<file path="src/rtl/seq_left_shifter.sv">
// Iterative left shifter: accepts an operand, shifts one bit per cycle, then holds the result until it is taken.
// Optional build macro ROTATE_EN turns the logical left shift into a left rotate.
module seq_left_shifter #(
    parameter int WIDTH = 8,
    parameter int SHW   = 3
) (
    input  logic             clk,
    input  logic             rst,
    input  logic             in_valid,
    output logic             in_ready,
    input  logic [WIDTH-1:0] in,
    input  logic [SHW-1:0]   ctrl,
    output logic             out_valid,
    input  logic             out_ready,
    output logic [WIDTH-1:0] out,
    output logic             busy
);

    typedef enum logic [1:0] {
        S_IDLE  = 2'd0,
        S_SHIFT = 2'd1,
        S_DONE  = 2'd2
    } state_t;

    state_t           r_state;
    state_t           w_next;
    logic [WIDTH-1:0] r_data;
    logic [SHW-1:0]   r_cnt;
    logic             w_accept;
    logic             w_fill;

`ifdef ROTATE_EN
    assign w_fill = r_data[WIDTH-1];
`else
    assign w_fill = 1'b0;
`endif

    assign out = r_data;

    always_comb begin
        w_next    = r_state;
        in_ready  = 1'b0;
        out_valid = 1'b0;
        busy      = 1'b0;
        w_accept  = 1'b0;
        case (r_state)
            S_IDLE: begin
                in_ready = 1'b1;
                if (in_valid) begin
                    w_accept = 1'b1;
                    w_next   = (ctrl == '0) ? S_DONE : S_SHIFT;
                end
            end
            S_SHIFT: begin
                busy = 1'b1;
                // Leaving on the edge that performs the last shift keeps the maximum count from wrapping.
                if (r_cnt == SHW'(1)) begin
                    w_next = S_DONE;
                end
            end
            S_DONE: begin
                busy      = 1'b1;
                out_valid = 1'b1;
                if (out_ready) begin
                    w_next = S_IDLE;
                end
            end
            default: begin
                w_next = S_IDLE;
            end
        endcase
    end

    always_ff @(posedge clk) begin
        if (rst) begin
            r_state <= S_IDLE;
            r_data  <= '0;
            r_cnt   <= '0;
        end else begin
            r_state <= w_next;
            if (w_accept) begin
                r_data <= in;
                r_cnt  <= ctrl;
            end else if (r_state == S_SHIFT) begin
                r_data <= {r_data[WIDTH-2:0], w_fill};
                r_cnt  <= r_cnt - SHW'(1);
            end
        end
    end

endmodule

</file>
<file path="config.mk">
export PLATFORM = asap7
export DESIGN_NAME = seq_left_shifter
export DESIGN_NICKNAME = d
export VERILOG_FILES = /design/src/rtl/seq_left_shifter.sv
export SDC_FILE = /design/constraint.sdc
export NUM_CORES = 1
export LEC_CHECK = 0
export BUFFER_PORTS_ARGS = -buffer_cell BUFx2_ASAP7_75t_R
export CORE_UTILIZATION = 54
export CORNER = TC
export DETAILED_ROUTE_END_ITERATION = 6
export PLACE_DENSITY = 0.9
export SETUP_SLACK_MARGIN = 50.0
export SLEW_MARGIN = 30
export SYNTH_ARGS = -nofsm -noshare
export SYNTH_HDL_FRONTEND = slang
export SYNTH_SLANG_ARGS = --single-unit
</file>
<file path="constraint.sdc">
# times in ps, capacitances in fF
create_clock -name clk -period 356 [get_ports clk]
set_input_delay 17.8 -clock clk [delete_from_list [all_inputs] [get_ports clk]]
set_output_delay 17.8 -clock clk [all_outputs]
set_load 1 [all_outputs]
</file>
Word-level counts from Yosys, hierarchy flattened
Cells that the tools add are included.

storage, ports and cells
  bits in registers = 13
  input port bits = 15
  output and inout bits = 11
  word-level logic and storage cells = 29

operators by class
  add/subtract/negate cells = 1
  equal/unequal tests = 6
  mux-type cells = 14
  reductions and logical operators = 5

operators with widths
  kind                 count
  $mux 8               2
  $mux 2               4
  $mux 3               2
  $ne 2x2->1 const B   3
  $pmux 2 s3           1
  $mux 1               5
  $eq 3x1->1 const B   1
  $logic_not 3->1      1
  $reduce_and 3->1     1
  $sub 3x1->3 const B  1
  $eq 2x1->1 const B   1
  $eq 2x2->1 const B   1
  $logic_not 2->1      1
  $reduce_bool 2->1    1
  $reduce_or 2->1      1

Depth between registers and ports, before layout
Gate-level depths: netlist of the first run.

  depth in word-level cells = 4
  mapped depth = 5
  mapped depth without buffers = 4

Worst setup path after synthesis of the first run
No wires, ideal clock.

  path kind = reg2reg
  from = register r_state[0]
  to = register r_cnt[1]
  library setup time = 21.0 ps
  arrival = 173.5 ps
  required time = 335.0 ps
  path slack = 161.6 ps
  stages on the path, launching flop included = 6
  buffers on the path = 1
  clock period less this slack = 194.4 ps
  cells stage by stage = DFFHQNx1 > INVx4 > OA21x2 > BUFx6f > AO21x1 > AOI21x1

between the ends
  word-level cells in the longest chain between the ends = 3
  elaborated cells on any way between the ends = 5
  those cells by class = eq/ne (1); mux (2); reduce/logical (2)

RTL lines
  what                                                line  source
  start, declared                                     25    state_t r_state;
  start signal, assigned                              80    r_state <= w_next;
  $logic_not 2->1                                     46    case (r_state)
  $mux 1                                              46
  $mux 3 / $reduce_bool 2->1 (equally long branches)  -
  end signal, assigned                                83    r_cnt <= ctrl;
  end signal, assigned                                86    r_cnt <= r_cnt - SHW'(1);
  end, declared                                       28    logic [SHW-1:0] r_cnt;

Several ways; a longest one is shown, not always the timed one.
A chain may end at the register's enable or synchronous reset.

Worst setup path after layout of the first run
  from = register r_state[0]
  to = output busy

between the ends
  word-level cells in the longest chain between the ends = 3
  elaborated cells on any way between the ends = 4
  those cells by class = eq/ne (2); mux (1); reduce/logical (1)

RTL lines
  what                                             line  source
  $eq 2x1->1 / $eq 2x2->1 (equally long branches)  46
  $reduce_or 2->1 (no line) *                      -
  $mux 1 *                                         46
  end, declared                                    16    output logic busy

Mark *: on every way between the ends. The rest lies on a longest branch, timed or not.

==> flow_summary.json, run 1 <==
{
  "cp-end-kind": "primary output",
  "relSlewSlack_pct": 77.3,
  "use_m4_pct": 2.89,
  "top_usage_layer": "M2",
  "grt_overflow_total": 0,
  "gp_congestion": 0.482,
  "cts_buffer_depth": 2,
  "synth_top_area_share_pct": 36.9,
  "synthCells": 83,
  "p_leak_uw": 0.0109,
  "clockRootBuffer": "BUFx2",
  "ys_seq_elements": 13,
  "drc": 0,
  "critPathRequiredTime_ps": 338,
  "cp_slowest_cell": "DFFHQNx1",
  "syn_to_final_growth_pct": 26.7,
  "vias_per_cell": 6.16,
  "n_antenna_cell": 0,
  "syn_area_um2": 10.3,
  "fin_ws_ps": 114,
  "drive_above_1_share_pct": 46.4,
  "clock-sinks": 13,
  "power.density_nw_per_um2": 9590,
  "coreArea_um2": 17.5,
  "rsz0062_at_grt": "false",
  "yosys_most_used_dff": "DFFHQNx1",
  "tns_ps": 0,
  "cts-resized-gates": 0,
  "yosys_warnings": 1,
  "num_vias": 862,
  "grtUsageTotal_pct": 6.85,
  "finalNetCount": 126,
  "hold_path.class": "in2reg",
  "pre_cts_ws_ps": 153,
  "synth.avg_cell_area_um2": 0.124,
  "clk_latency_ps": 42,
  "fin_skew_ps": 2.63,
  "finalSetupViolCount": 0,
  "ios": 26,
  "grt_pass1_wl_um": 347,
  "dieArea_um2": 40.4,
  "ant_nets": 0,
  "path_cells": "INVx4 > AND2x2 > OR2x2 > BUFx2",
  "first_pass_iters": 4,
  "dp.cells": 134,
  "final_cells": 140,
  "crit_type": "reg2out",
  "clkTransAtPathRegs_ps": 24,
  "dieWidth_um": 6.36,
  "slew_viol_final": 0,
  "critPathMaxFanout": 10,
  "grtUsagem3_pct": 12.1,
  "drt_wl_total_um": 209,
  "yosysMostFrequentCell": "DFFHQNx1",
  "slowest_delay_ps": 84,
  "place_hpwl_um": 158,
  "vdd_drop_max_v": 0.00310,
  "cts-htree-levels": 1,
  "fmax_mhz": 4130,
  "cts_buffers": 3,
  "ys_seq_area_share_pct": 36.9,
  "use_m2_pct": 14.2,
  "async_reset_ff_share_pct": 0,
  "routedWlPerCell_um": 1.49,
  "die_y_um": 6.36,
  "synth_area_leader_cell": "DFFHQNx1",
  "finalHoldViolCount": 0,
  "post-route-period-util_pct": 68.1,
  "grt_pass1_vias": 832,
  "startpoint_type": "register",
  "synthTopCellsByArea": "DFFHQNx1 37%, OA21x2 11%, AO32x1 10%, NOR2x1 6.8%, INVx1 5.1%",
  "synth_cell_types": 22,
  "start_util_pct": 58.7,
  "numPortBuffers": 25,
  "cts_tree": "done",
  "grt_max_degree": 12,
  "row_count": 15,
  "worstMarginPinSlew_ps": 72.7,
  "syn-num-nets": 98,
  "cp.arrival_ps": 224,
  "outcome": "finished clean",
  "drtIter0Drc": 19,
  "maxCapViolations": 0,
  "nFillCells": 95,
  "post-cts-setup-buffers": 0,
  "netlist_top_cells_count": "13 x DFFHQNx1, 12 x INVx1, 11 x OA21x2",
  "min_period_ps": 242
}
## through the flow
stage / hold slack (ps) / utilization (%) / instance area (µm²) / power (µW)
finish: 8.03 / 74.3 / 13.0 / 125
global placement: 41.2 / 71.8 / 12.6 / 99.6
CTS: 7.33 / 74.3 / 13.0 / 125
floorplan: 26.8 / - / 10.3 / 91.6
detailed placement: 41.8 / 71.8 / 12.6 / 100
global route: 7.98 / 74.3 / 13.0 / 129
## final timing paths
path / end / start / slack [ps] / depth (start not counted)
min reg2reg: r_cnt[2]$_SDFFE_PP0P_ / r_cnt[2]$_SDFFE_PP0P_ / 70 / 2
min: r_cnt[1]$_SDFFE_PP0P_ / rst / 8 / 3
max: busy / r_state[0]$_SDFFE_PP0P_ / 114 / 4
max reg2reg: out[0]$_SDFFE_PP0P_ / r_state[0]$_SDFFE_PP0P_ / 146 / 5
## state kept, by name, summed over array words and instances (netlist names)
name	count
r_cnt	3
r_state	2
out	8
## where the power goes
group | internal (µW) | switching [µW]
clock | 11.4 | 14.2
combinational | 22.0 | 19.6
sequential | 51.1 | 6.30
total | 84.5 | 40.2
## critical path, delay by kind of cell, from the launching register on
kind | cells | cell delay [ps]
AND/OR/NAND/NOR | 2 | 62
buffers and inverters | 2 | 36
flip-flops | 1 | 84
## layer usage
layer,part of all wire (%),up-vias,wire [µm]
M5,9.6,0,20
M6,0,0,0
M7,0,-,0
M1,-,342,-
M3,45,56,94
M2,35,441,73
M4,9.6,23,20
## cell type report
class                      instances  area [µm²]  area share [%]
multi-input combinational         53        5.47            42.0
tap                               30       0.875            6.73
clock buffer                       4       0.292            2.24
timing repair buffer              27        1.97            15.1
sequential                        13        3.79            29.1
inverter                          13       0.612            4.71
## what timing repair did
item / CTS / global route
hold endpoints to repair: 3 / 0
endpoints found under the setup margin: 0 / 0
hold buffers: 2 / 0
## cell families after synthesis
logic type	synth area share (%)
AND/OR/NAND/NOR	24.1
buffers and inverters	9.80
flip-flops	36.9
AO/OA/AOI/OAI	29.1
## layout by cell type, fill, tap and decap left out, drive strengths merged
cell    count
AND2        4
AND3        3
AO21        2
AO32        9
AOI21       2
AOI211      1
BUF        31
DFFHQN     13
INV        13
NAND2       4
NOR2        8
OA21       11
OA211       1
OAI21       1
OR2         2
OR3         4
OR5         1
(Power assumes the default switching activity.)
==> run 2, diff against run 1 <==
--- a/config.mk
+++ b/config.mk
@@ -6,10 +6,10 @@
 export NUM_CORES = 1
 export LEC_CHECK = 0
 export BUFFER_PORTS_ARGS = -buffer_cell BUFx2_ASAP7_75t_R
-export CORE_UTILIZATION = 54
+export CORE_UTILIZATION = 45
 export CORNER = TC
 export DETAILED_ROUTE_END_ITERATION = 6
-export PLACE_DENSITY = 0.9
+export PLACE_DENSITY = 0.81
 export SETUP_SLACK_MARGIN = 50.0
 export SLEW_MARGIN = 30
 export SYNTH_ARGS = -nofsm -noshare
==> constraint.sdc (replaced) <==
# times in ps, capacitances in fF
create_clock -name clk -period 200 [get_ports clk]
set_input_delay 10 -clock clk [delete_from_list [all_inputs] [get_ports clk]]
set_output_delay 10 -clock clk [all_outputs]
set_load 1 [all_outputs]
==> flow_summary.json, run 2 (synthesis gave the netlist of run 1 again) <==
{
  "outcome": "finished with violations",
  "violations": "negative setup slack",
  "cts-htree-levels": 1,
  "finalNetCount": 139,
  "holdCritStartpoint": "rst",
  "grt_max_degree": 13,
  "critPathMaxFanout": 3,
  "cp.arrival_ps": 198,
  "coreArea_um2": 21.6,
  "r2r_start": "r_state[1]$_SDFFE_PP0P_",
  "clk_latency_ps": 42,
  "start_util_pct": 47.6,
  "finalHoldViolCount": 0,
  "fmax_mhz": 4810,
  "vdd_drop_max_v": 0.00465,
  "dieWidth_um": 6.78,
  "drive_above_1_share_pct": 54.5,
  "routedWlPerCell_um": 1.43,
  "grtUsageTotal_pct": 6.42,
  "drtIter0Drc": 22,
  "cts_buffers": 3,
  "r2r_slack_ps": 6,
  "clock-sinks": 13,
  "numPortBuffers": 25,
  "crit_type": "reg2out",
  "crit_buf_inv": 2,
  "cts_buffer_depth": 2,
  "maxCapViolations": 0,
  "slew_viol_final": 0,
  "finish.instance_area_um2": 14.6,
  "row_count": 17,
  "first_pass_iters": 3,
  "fin_ws_ps": -8.05,
  "fin_total_pwr_uw": 242,
  "layout_commonest_cell": "BUFx2",
  "fin_util_pct": 67.6,
  "die_y_um": 6.78,
  "largest_register_ffs": 8,
  "clkTransAtPathRegs_ps": 25,
  "rsz0062_at_grt": "true",
  "dieArea_um2": 45.9,
  "clockRootBuffer": "BUFx2",
  "cp_slowest_cell": "DFFHQNx2",
  "critPathRequiredTime_ps": 190,
  "path_cells": "BUFx6f > AND2x4 > OR2x2 > BUFx3",
  "ant_nets": 0,
  "worstSetupStartpoint": "r_state[0]$_SDFFE_PP0P_",
  "startpoint_type": "register",
  "num_vias": 926,
  "worstMarginPinSlew_ps": 67.8,
  "place_hpwl_um": 157,
  "multi_input_area_um2": 5.69,
  "vias_per_cell": 5.90,
  "relSlewSlack_pct": 78.8,
  "hold_path.class": "in2reg",
  "power.density_nw_per_um2": 16600,
  "min_period_ps": 208,
  "drc": 0,
  "fin_skew_ps": 2.94,
  "p_leak_uw": 0.0135,
  "grt_pass1_wl_um": 361,
  "placed_area_um2": 12.9,
  "gp_congestion": 0.483,
  "cp-end-kind": "primary output",
  "drt_wl_total_um": 224,
  "cts_tree": "done",
  "seq_area_um2": 3.82,
  "grt_overflow_total": 0,
  "ios": 26,
  "nFillCells": 125,
  "syn_to_final_growth_pct": 42.0,
  "pre_cts_ws_ps": 1.04,
  "finalSetupViolCount": 2,
  "cpLargestDelayFamily": "flip-flops",
  "slowest_delay_ps": 74,
  "grt_pass1_vias": 930,
  "n_antenna_cell": 0,
  "final_cell_mix": "29 x BUFx2, 12 x OA21x2, 12 x BUFx3, 11 x INVx1, 11 x DFFHQNx1",
  "post-route-period-util_pct": 104
}
==> run 2: changes by cell type in the layout (fill, tap and decap cells not counted), sizes merged <==
cell,delta
BUF,+12
OA21,+1
==> run 2: where the power goes <==
group          switching, µW  internal (µW)  leakage [µW]  total [µW]
sequential              8.22           91.4       0.00302        99.6
clock                   25.3           20.3      0.000273        45.6
combinational           42.4           53.8        0.0102        96.2
total                   75.9            166        0.0135         242
==> run 2: worst paths after layout <==
path,endpoint,depth (start not counted)
max reg2reg,r_state[1]$_SDFFE_PP0P_,4
max,busy,4
min,r_state[1]$_SDFFE_PP0P_,3
min reg2reg,out[0]$_SDFFE_PP0P_,2
==> run 2: what timing repair did <==
action,in CTS,in global routing
hold endpoints to repair,3,0
setup buffers,4,6
resized for setup,4,4
pin swaps,2,1
cloned,1,0
hold buffers,2,0
endpoints found under the setup margin,16,22
==> run 2: layer usage <==
layer,vias to the layer above,GRT usage [%],wire length (µm)
M1,370,-,-
M2,473,12.3,77
M3,60,13.2,108
M4,23,2.12,20
M5,0,3.84,17
M6,0,0,0
M7,-,0,0
==> run 2: layout make-up <==
type                       count  share of cell area (%)
inverter                      13                    4.30
tap                           34                    6.80
multi-input combinational     54                    39.0
clock buffer                   4                    2.00
sequential                    13                    26.2
timing repair buffer          39                    21.7
==> run 2: worst register-to-register path, delay by kind of cell, from the launching register on <==
kind | cells | stage delay [ps]
buf+inv | 1 | 30
compound gates | 3 | 80
flops | 1 | 73
==> run 2: per-stage QoR <==
step	instances	hold WS (ps)	TNS, ps
5_1_grt	157	0.835	-19.8
4_1_cts	151	0.0694	-9.33
3_3_place_gp	140	34.4	0
3_5_place_dp	140	34.6	0
2_1_floorplan	83	19.1	0
6_report	157	0.610	-9.08
==> run 3, diff against run 2 <==
--- a/config.mk
+++ b/config.mk
@@ -9,6 +9,7 @@
 export CORE_UTILIZATION = 45
 export CORNER = TC
 export DETAILED_ROUTE_END_ITERATION = 6
+export HOLD_SLACK_MARGIN = 5.0
 export PLACE_DENSITY = 0.81
 export SETUP_SLACK_MARGIN = 50.0
 export SLEW_MARGIN = 30
==> constraint.sdc (replaced) <==
# times in ps, capacitances in fF
create_clock -name clk -period 190 [get_ports clk]
set_input_delay 9.5 -clock clk [delete_from_list [all_inputs] [get_ports clk]]
set_output_delay 9.5 -clock clk [all_outputs]
set_load 1 [all_outputs]
==> flow_summary.json, run 3 (synthesis gave the netlist of run 1 again) <==
{
  "outcome": "finished with violations",
  "violations": "negative setup slack",
  "post-route-period-util_pct": 110,
  "drive_above_1_share_pct": 59.1,
  "cts_buffer_depth": 2,
  "grtUsageTotal_pct": 7.10,
  "clkTransAtPathRegs_ps": 26,
  "drc": 0,
  "crit_type": "reg2out",
  "fmax_mhz": 4770,
  "numPortBuffers": 25,
  "placed_area_um2": 13.0,
  "dieArea_um2": 45.9,
  "finish.instance_area_um2": 15.9,
  "worstSetupStartpoint": "r_state[0]$_SDFFE_PP0P_",
  "vdd_drop_max_v": 0.00668,
  "syn_to_final_growth_pct": 55.0,
  "m2_length_um": 87,
  "grt_pass1_vias": 1000,
  "largest_register_ffs": 8,
  "drtIter0Drc": 11,
  "critPathMaxFanout": 4,
  "clock-sinks": 13,
  "coreArea_um2": 21.6,
  "cp.arrival_ps": 200,
  "finalHoldViolCount": 0,
  "min_period_ps": 210,
  "first_pass_iters": 2,
  "finalNetCount": 153,
  "routedWlPerCell_um": 1.45,
  "holdCritStartpoint": "ctrl[1]",
  "maxCapViolations": 0,
  "worstMarginPinSlew_ps": 64.5,
  "place_hpwl_um": 156,
  "vias_per_cell": 6.00,
  "final_cell_mix": "29 x BUFx3, 25 x BUFx2, 11 x INVx1, 11 x OA21x2, 11 x DFFHQNx1",
  "ios": 26,
  "finalSetupViolCount": 15,
  "row_count": 17,
  "fin_ws_ps": -19.8,
  "r2r_start": "r_state[0]$_SDFFE_PP0P_",
  "grt_max_degree": 12,
  "start_util_pct": 47.6,
  "power.density_nw_per_um2": 17000,
  "n_antenna_cell": 0,
  "m3_wirelength_um": 122,
  "highest_layer": "M5",
  "clockRootBuffer": "BUFx2",
  "slew_viol_final": 0,
  "layout_commonest_cell": "BUFx3",
  "dieWidth_um": 6.78,
  "p_leak_uw": 0.0159,
  "fin_total_pwr_uw": 271,
  "startpoint_type": "register",
  "hold_path.class": "in2reg",
  "drt_wl_total_um": 248,
  "critPathRequiredTime_ps": 181,
  "cts_tree": "done",
  "grt_pass1_wl_um": 400,
  "ant_nets": 0,
  "die_y_um": 6.78,
  "clk_latency_ps": 42,
  "num_vias": 1026,
  "fin_skew_ps": 3.61,
  "route.m4.wl_um": 22,
  "rsz0062_at_grt": "true",
  "cts-htree-levels": 1,
  "cp-end-kind": "primary output",
  "cts_buffers": 3,
  "hold_slack_ps": 5.82,
  "relSlewSlack_pct": 79.8,
  "grt_overflow_total": 0,
  "gp_congestion": 0.490
}
[run 3: changes by cell type in the layout (fill, tap and decap cells not counted), sizes merged]
cell / delta
AND2: +1
BUF: +14
OA21: -1
[run 3: critical path, stage by stage (launching register included)]
cell and delay, ps:
DFFHQNx2 76, BUFx6f 26, AND2x4 18, OR2x2 21, BUFx3 17
[run 3: where the power goes]
group / switching, µW / internal (µW)
Clock: 27.0 / 21.4
Sequential: 9.65 / 96.2
Combinational: 47.4 / 68.9
Total: 84.1 / 187
[run 3: path summary, 6_finish.rpt]
kind	to	slack (ps)	cells past startpoint
max reg2reg	r_cnt[1]$_SDFFE_PP0P_	-10	5
min reg2reg	out[0]$_SDFFE_PP0P_	68	2
min	r_cnt[1]$_SDFFE_PP0P_	6	4
max	busy	-20	4
[run 3: what timing repair did]
item / in CTS / in global routing
pin swaps: 5 / 3
gates resized for setup: 12 / 4
cloned: 1 / 0
hold buffers: 6 / 0
setup endpoints to repair: 24 / 24
hold endpoints to repair: 4 / 0
setup buffers: 10 / 9
[run 3: through the flow]
stage | setup TNS (ps) | cells | worst slack (ps) | util [%]
after floorplan | 0 | 83 | 3.66 | -
after global placement | 0 | 141 | 0.137 | 60.2
after detailed placement | -10.7 | 141 | -2.49 | 60.2
after CTS | -63.5 | 162 | -19.9 | 69.4
after global routing | -196 | 171 | -24.8 | 73.8
final | -135 | 171 | -19.8 | 73.8
[run 3: metal layers]
layer / track usage (%) / vias up
M5: 3.35 / 0
M3: 14.8 / 70
M4: 2.21 / 21
M6: 0 / 0
M2: 14.2 / 538
M1: - / 397
M7: 0 / -
[run 3: layout make-up]
class,instances,area [µm²]
timing repair buffer,53,4.51
fill,135,5.66
sequential,13,3.82
multi-input combinational,54,5.67
clock buffer,4,0.292
tap,34,0.991
inverter,13,0.627
